===== config.mk =====
export PLATFORM = ihp-sg13g2
export DESIGN_NAME = nibble_serial_add_ctrl
export DESIGN_NICKNAME = d
export VERILOG_FILES = /design/src/rtl/nibble_serial_add_ctrl.sv
export SDC_FILE = /design/constraint.sdc
export NUM_CORES = 1
export LEC_CHECK = 0
export BUFFER_PORTS_ARGS = -buffer_cell sg13g2_buf_2
export CAP_MARGIN = 5
export CORE_ASPECT_RATIO = 0.8
export CORE_MARGIN = 20
export CORE_UTILIZATION = 37
export DETAILED_ROUTE_END_ITERATION = 8
export GPL_ROUTABILITY_DRIVEN = 0
export SYNTH_ARGS = -nofsm -noshare
export SYNTH_HDL_FRONTEND = slang
export SYNTH_SLANG_ARGS = --single-unit

===== constraint.sdc =====
create_clock -name clk -period 2.4 [get_ports clk]
set_clock_uncertainty 0.2 [all_clocks]
set_input_delay 0.24 -clock clk [delete_from_list [all_inputs] [get_ports clk]]
set_output_delay 0.24 -clock clk [all_outputs]
set_load 0.01 [all_outputs]

===== src/rtl/nibble_serial_add_ctrl.sv =====
// Nibble-serial sequencer for the external 4-bit ripple adder.
// Takes a wide operand pair, feeds the adder LSB nibble first with a registered carry, and returns sum/cout/ovf.
//
//   state  | meaning
//   -------+--------------------------------------------------------------
//   S_IDLE | ready for an operand pair, adder inputs forced to 0
//   S_RUN  | one nibble per cycle through the adder, carry chained in r_carry
//   S_DONE | result presented on out_*, held until out_ready
module nibble_serial_add_ctrl #(
    parameter int NIBBLES = 4
) (
    input  logic                 clk,
    input  logic                 rst,
    input  logic                 in_valid,
    output logic                 in_ready,
    input  logic [4*NIBBLES-1:0] in_a,
    input  logic [4*NIBBLES-1:0] in_b,
    input  logic                 in_cin,
    output logic                 out_valid,
    input  logic                 out_ready,
    output logic [4*NIBBLES-1:0] out_sum,
    output logic                 out_cout,
    output logic                 out_ovf,
    output logic                 busy,
    output logic [3:0]           add_a,
    output logic [3:0]           add_b,
    output logic                 add_cin,
    input  logic [3:0]           add_sum,
    input  logic                 add_cout
);

    localparam int W  = 4 * NIBBLES;
    localparam int IW = (NIBBLES > 1) ? $clog2(NIBBLES) : 1;
    localparam logic [IW-1:0] LAST_IDX = IW'(NIBBLES - 1);

    typedef enum logic [1:0] {
        S_IDLE = 2'd0,
        S_RUN  = 2'd1,
        S_DONE = 2'd2
    } state_t;

    state_t        r_state;
    logic [W-1:0]  r_a_sh;
    logic [W-1:0]  r_b_sh;
    // Only the upper W-4 bits of the partial sum are kept; the final nibble
    // comes straight from the adder on the last RUN edge.
    logic [W-5:0]  r_part;
    logic          r_carry;
    logic          r_a_msb;
    logic          r_b_msb;
    logic [IW-1:0] r_idx;
    logic          r_out_valid;
    logic [W-1:0]  r_out_sum;
    logic          r_out_cout;
    logic          r_out_ovf;

    logic [W-1:0]  w_sum_next;
    logic          w_run;
    logic          w_last;

    assign w_run      = (r_state == S_RUN);
    assign w_last     = (r_idx == LAST_IDX);
    assign w_sum_next = {add_sum, r_part};

    assign add_a   = w_run ? r_a_sh[3:0] : 4'd0;
    assign add_b   = w_run ? r_b_sh[3:0] : 4'd0;
    assign add_cin = w_run ? r_carry : 1'b0;

    assign in_ready  = (r_state == S_IDLE);
    assign busy      = (r_state != S_IDLE);
    assign out_valid = r_out_valid;
    assign out_sum   = r_out_sum;
    assign out_cout  = r_out_cout;
    assign out_ovf   = r_out_ovf;

    always_ff @(posedge clk or posedge rst) begin
        if (rst) begin
            r_state     <= S_IDLE;
            r_a_sh      <= '0;
            r_b_sh      <= '0;
            r_part      <= '0;
            r_carry     <= 1'b0;
            r_a_msb     <= 1'b0;
            r_b_msb     <= 1'b0;
            r_idx       <= '0;
            r_out_valid <= 1'b0;
            r_out_sum   <= '0;
            r_out_cout  <= 1'b0;
            r_out_ovf   <= 1'b0;
        end else begin
            case (r_state)
                S_IDLE: begin
                    if (in_valid) begin
                        r_a_sh  <= in_a;
                        r_b_sh  <= in_b;
                        r_part  <= '0;
                        r_carry <= in_cin;
                        r_a_msb <= in_a[W-1];
                        r_b_msb <= in_b[W-1];
                        r_idx   <= '0;
                        r_state <= S_RUN;
                    end
                end
                S_RUN: begin
                    r_part  <= w_sum_next[W-1:4];
                    r_carry <= add_cout;
                    r_a_sh  <= r_a_sh >> 4;
                    r_b_sh  <= r_b_sh >> 4;
                    r_idx   <= r_idx + 1'b1;
                    if (w_last) begin
                        r_out_valid <= 1'b1;
                        r_out_sum   <= w_sum_next;
                        r_out_cout  <= add_cout;
                        r_out_ovf   <= (r_a_msb == r_b_msb) && (w_sum_next[W-1] != r_a_msb);
                        r_state     <= S_DONE;
                    end
                end
                S_DONE: begin
                    if (out_ready) begin
                        r_out_valid <= 1'b0;
                        r_state     <= S_IDLE;
                    end
                end
                default: begin
                    r_out_valid <= 1'b0;
                    r_state     <= S_IDLE;
                end
            endcase
        end
    end

endmodule


### Word-level counts from Yosys, hierarchy flattened

Cells that the tools add are included.

* reduce and logical (&&, ||, !) cells: 9
* multiplexer cells: 20
* $add $sub $neg: 1
* bitwise gates (word level): 1
* equal/unequal tests: 8

Operator list (count)
* case mux 16 bit (2 select lines): 2
* two-way mux 16 bit: 2
* case mux 12 bit (2 select lines): 1
* two-way mux 12 bit: 1
* two-way mux 2 bit: 4
* two-way mux 4 bit: 2
* case mux 2 bit (3 select lines): 1
* AND reduction 2 bit: 3
* AND reduction 3 bit: 2
* equality test 2 bit (second input constant): 2
* two-way mux 1 bit: 4
* inequality test 2 bit (second input constant): 2
* case mux 2 bit (2 select lines): 1
* nonzero test 2 bit: 2
* case mux 1 bit (3 select lines): 1
* adder 2 x 1 -> 2 bit (second input constant): 1
* equality test 2 x 1 -> 1 bit (second input constant): 1
* logical NOT 2 bit: 1
* inequality test 2 x 1 -> 1 bit (second input constant): 1
* case mux 1 bit (2 select lines): 1
* equality test 1 bit: 1
* logical AND 1 bit: 1
* inequality test 1 bit: 1
* NOT 1 bit: 1

* register bits: 70
* input port bits: 42

### Depth between registers and ports, before layout

* depth after elaboration: 3
* mapped depth: 6

### Least setup slack after synthesis

OpenSTA, ideal clock, no wires.

* path type: register to register
* start point: reg r_state[0]
* end point: reg r_out_sum[0] (netlist: out_sum[0])
* data arrival time: 0.830 ns
* slack: 1.248 ns
* stages on the path, launching flop included: 6
* period minus slack after synthesis: 1.152 ns
* cells stage by stage: dfrbpq_1 nor2b_2 and2_1 buf_8 buf_8 mux2_1

* longest elaborated chain between the ends: 2

Ends and longest elaborated chain
* from (decl): line 42 `state_t r_state;`
* from (signal assigned): line 78 `r_state <= S_IDLE;`
* from (signal assigned): line 101 `r_state <= S_RUN;`
* from (signal assigned): line 115 `r_state <= S_DONE;`
* equality test 2 x 1 -> 1 bit: line 91 `case (r_state)`
* AND reduction 2 bit (no line)
* to (signal assigned): line 112 `r_out_sum <= w_sum_next;`
* to (decl): line 53 `logic [W-1:0] r_out_sum;`

No other way between the ends.
A chain may end at the register's enable or synchronous reset.

### Worst setup path in the final report

* start point: reg r_state[0]
* end point: out add_a[3]

* longest elaborated chain between the ends: 2

Ends and longest elaborated chain
* equality test 2 x 1 -> 1 bit: line 61 `assign w_run = (r_state == S_RUN);`
* two-way mux 4 bit: line 65 `assign add_a = w_run ? r_a_sh[3:0] : 4'd0;`
* to (decl): line 25 `output logic [3:0] add_a,`

No other way between the ends.

==> impl_metrics.ini <==
[power_and_ir_drop]
sw_frac_of_total_pct = 22.1
p_int_w = 0.00416
p_sw_w = 0.00118
total_power_w = 0.00534
relative_contribution_of_combinational_cells_to_total_power_pct = 26.4
power_density_nw_per_um2 = 719
power.ir.vdd_worst_mv = 4.41
clkPwrFrac_pct = 26.4
power.sequential.fraction_pct = 47.2
power.leakage_nw = 515

[global_route]
grt_pass1_vias = 2386
grt_antenna_before_repair = 0
grt_pass1_wl_mm = 16.1
grt_start_max_net_pins = 17
gr-total-overflow = 0
groute.usage.overall_pct = 5.32

[cts]
postCtsResizedCells = 0
postCtsHoldBufs = 16
tritoncts_buffers = 17
clock_tree.root_cell = sg13g2_buf_8
cts.clk_slew.worst_paths_ns = 0.03
cts_max_path_buffers = 2
tritoncts = done
cts_post_setup_buffers_inserted = 0
clock_tree.htree_level_count = 4
clk_latency_ns = 0.29
cts.sinks = 70

[job]
drv.max_cap_violation_count = 0

[sta]
number_of_slew_limit_violations_in_the_final_report = 0
setup_tns_ns = 0
max_fanout_violation_count = 1
hold_slack_ns = 0.0248
worst_slew_pin_slew_ns = 0.244
report.final.hold_viol_count = 0
rsz0062_at_grt = false
clock.fmax_mhz = 633
setup_failing_eps_final = 0
relSlewSlack_pct = 90.3
period_needed_ns = 1.58
layout_worst_path_cycle_share_pct = 65.8
final_worst_setup_slack_ns = 0.821

[setup_path]
crit_path_max_fanout = 8
slowest_delay_ns = 0.25
worstPathCellList = nor2b_2 -> buf_1 -> and2_1 -> buf_2
path_buf_inv = 2
cp_top_delay_family = simple AND/OR/NAND/NOR gates
cp.arrival_ns = 1.14
required_ns = 1.96
critPathLaunchType = flip-flop
path_depth = 4
ff2ff_setup_slack_ns = 0.85
setup.worst_path.end_class = primary output
worst_path_max_delay_cell = sg13g2_dfrbpq_1
r2r_cells = 6
setup.worst_path.class = flip-flop to primary output

[outcome]
run_status = complete, but fails checks
violations = max-fanout violations

[floorplanning]
floorplan.tapcells = 0
ios = 72
core_region_area_sq_um = 14700
initial_core_util_pct = 39.3
chipWidth_microns = 180
rows = 28
fp.dieArea_sq_um = 27300
die_h_microns = 152

[placement]
detailedPlace.worstSlack_ns = 0.836
numPortBuffers = 71
place_hpwl_mm = 8.04

[cells_and_area]
sequential_area_sq_um = 3430
antenna-diode-count = 0
final_core_utilization_pct = 50.4
multi_input_area_sq_um = 1930
syn2layout_area_growth_pct = 28.3
final_net_count = 414
layout-drive-gt1-share_pct = 24.2
fillCellCount = 818

[synthesis]
compound_gate_portion_of_the_synthesized_area_pct = 4.30
combinational_family_with_the_most_area_after_synthesis = multiplexers
number_of_standard_cells_after_synthesis = 250
yosys.cell_types.count = 21
post_synth_mux_area_share_pct = 22.6
post_synth_instance_area_sq_um = 5790
seq_area_frac_synth_pct = 59.3
synth_xor_xnor_area_share_pct = 0
yosys.area_share.simple_pct = 6.49
synth.avg_cell_area_sq_um = 23.1
synthesis.nets = 292
synth-warning-count = 1
yosys_register_bits = 70

[hold_path]
worst_hold_path_type = input pin to flip-flop
holdPathStages = 3

[detailed_routing]
wire_per_inst_microns = 27.2
initial_detailed_routing_violation_count = 60
maxUsedRoutingLayer = Metal4
drt-total-wl_mm = 10.3
ant_nets = 0
detail_route.vias_per_cell = 5.52
wl_metal2_mm = 5.71
via_count = 2098
detail_route.first_pass.iterations = 4
number_of_remaining_drc_errors = 0
dr_wl_metal4_microns = 29
metal3_length_mm = 4.61
[placed cells by master (no fill, tap or decap)]
| cell type | instances |
|---|---|
| sg13g2_o21ai_1 | 24 |
| sg13g2_nand3_1 | 8 |
| sg13g2_buf_16 | 16 |
| sg13g2_a21o_1 | 1 |
| sg13g2_mux2_1 | 72 |
| sg13g2_buf_8 | 1 |
| sg13g2_nor2_1 | 3 |
| sg13g2_dlygate4sd3_1 | 16 |
| sg13g2_buf_1 | 30 |
| sg13g2_dfrbpq_1 | 70 |
| sg13g2_inv_1 | 33 |
| sg13g2_nand2b_1 | 2 |
| sg13g2_nand2b_2 | 1 |
| sg13g2_nor2_2 | 1 |
| sg13g2_nor2b_2 | 1 |
| sg13g2_or2_1 | 2 |
| sg13g2_a21oi_1 | 2 |
| sg13g2_nand2_1 | 13 |
| sg13g2_nand3b_1 | 1 |
| sg13g2_and2_1 | 11 |
| sg13g2_buf_2 | 72 |
[cell type report]
type	count	share of cell area, %
Timing Repair Buffer	118	15.3
Clock inverter	10	0.733
Clock buffer	17	10.1
Sequential cell	70	46.2
Multi-Input combinational cell	142	26.0
Inverter	23	1.69
[cell usage after synthesis, drive strengths merged]
library cell,number,area share [%]
nand3,8,1.3
inv,23,2.2
nand2b,3,0.56
o21ai,24,3.8
a21o,1,0.22
dfrbpq,70,59
nand2,13,1.6
mux2,72,23
nor2,4,0.56
nand3b,1,0.22
or2,2,0.31
a21oi,2,0.31
and2,11,1.7
buf,15,5.2
nor2b,1,0.22
[metal layers]
layer,vias to the layer above,global-route usage (%)
Metal1,1155,-
Metal2,934,13.1
Metal3,9,8.60
Metal4,0,0
Metal5,-,0
[flip-flops by register name, summed over array words and instances (netlist names)]
name and count:
r_a_msb 1, r_b_msb 1, out_sum 16, r_carry 1, r_state 2, out_valid 1, r_a_sh 16, r_b_sh 16
out_cout 1, r_idx 2, out_ovf 1, r_part 12
[through the flow]
step,instances,instance area (sq um)
after CTS,380,7420
final,380,7420
after global placement,337,6360
after global routing,380,7420
after floorplan,250,5790
after detailed placement,337,6360
[kinds of logic (layout without fill, tap and decap cells)]
| family | count (synthesis) | in the layout |
|---|---|---|
| multiplexers | 72 | 72 |
| flip-flops | 70 | 70 |
| buffers and inverters | 38 | 168 |
| AO/OA/AOI/OAI | 27 | 27 |
| AND/OR/NAND/NOR | 43 | 43 |
[tightest hold or removal path: cells and delay by family]
family	cells	cell delay [ns]
buffers and inverters	1	0.05
muxes	2	0.16
[path summary, 6_finish.rpt]
| check | startpoint | to |
|---|---|---|
| max | r_state[0]$_DFFE_PP0P_ | add_a[3] |
| min reg2reg | r_part[1]$_DFFE_PP0P_ | r_part[1]$_DFFE_PP0P_ |
| min | in_a[2] | r_a_sh[2]$_DFFE_PP0P_ |
| max reg2reg | r_state[1]$_DFFE_PP0P_ | r_b_sh[14]$_DFFE_PP0P_ |
| min in group asynchronous | rst | out_ovf$_DFFE_PP0P_ |
| max in group asynchronous | rst | r_b_sh[15]$_DFFE_PP0P_ |
[power groups by stage]
stage	registers, W	clock network [W]	logic [W]
after floorplan	0.00251	0	0.00114
after global placement	0.00253	0	0.00137
after detailed placement	0.00254	0	0.00141
after CTS	0.00253	0.00143	0.00143
after global routing	0.00257	0.00147	0.00155
final	0.00252	0.00141	0.00141
No activity file was read; power rests on OpenSTA's default activity.
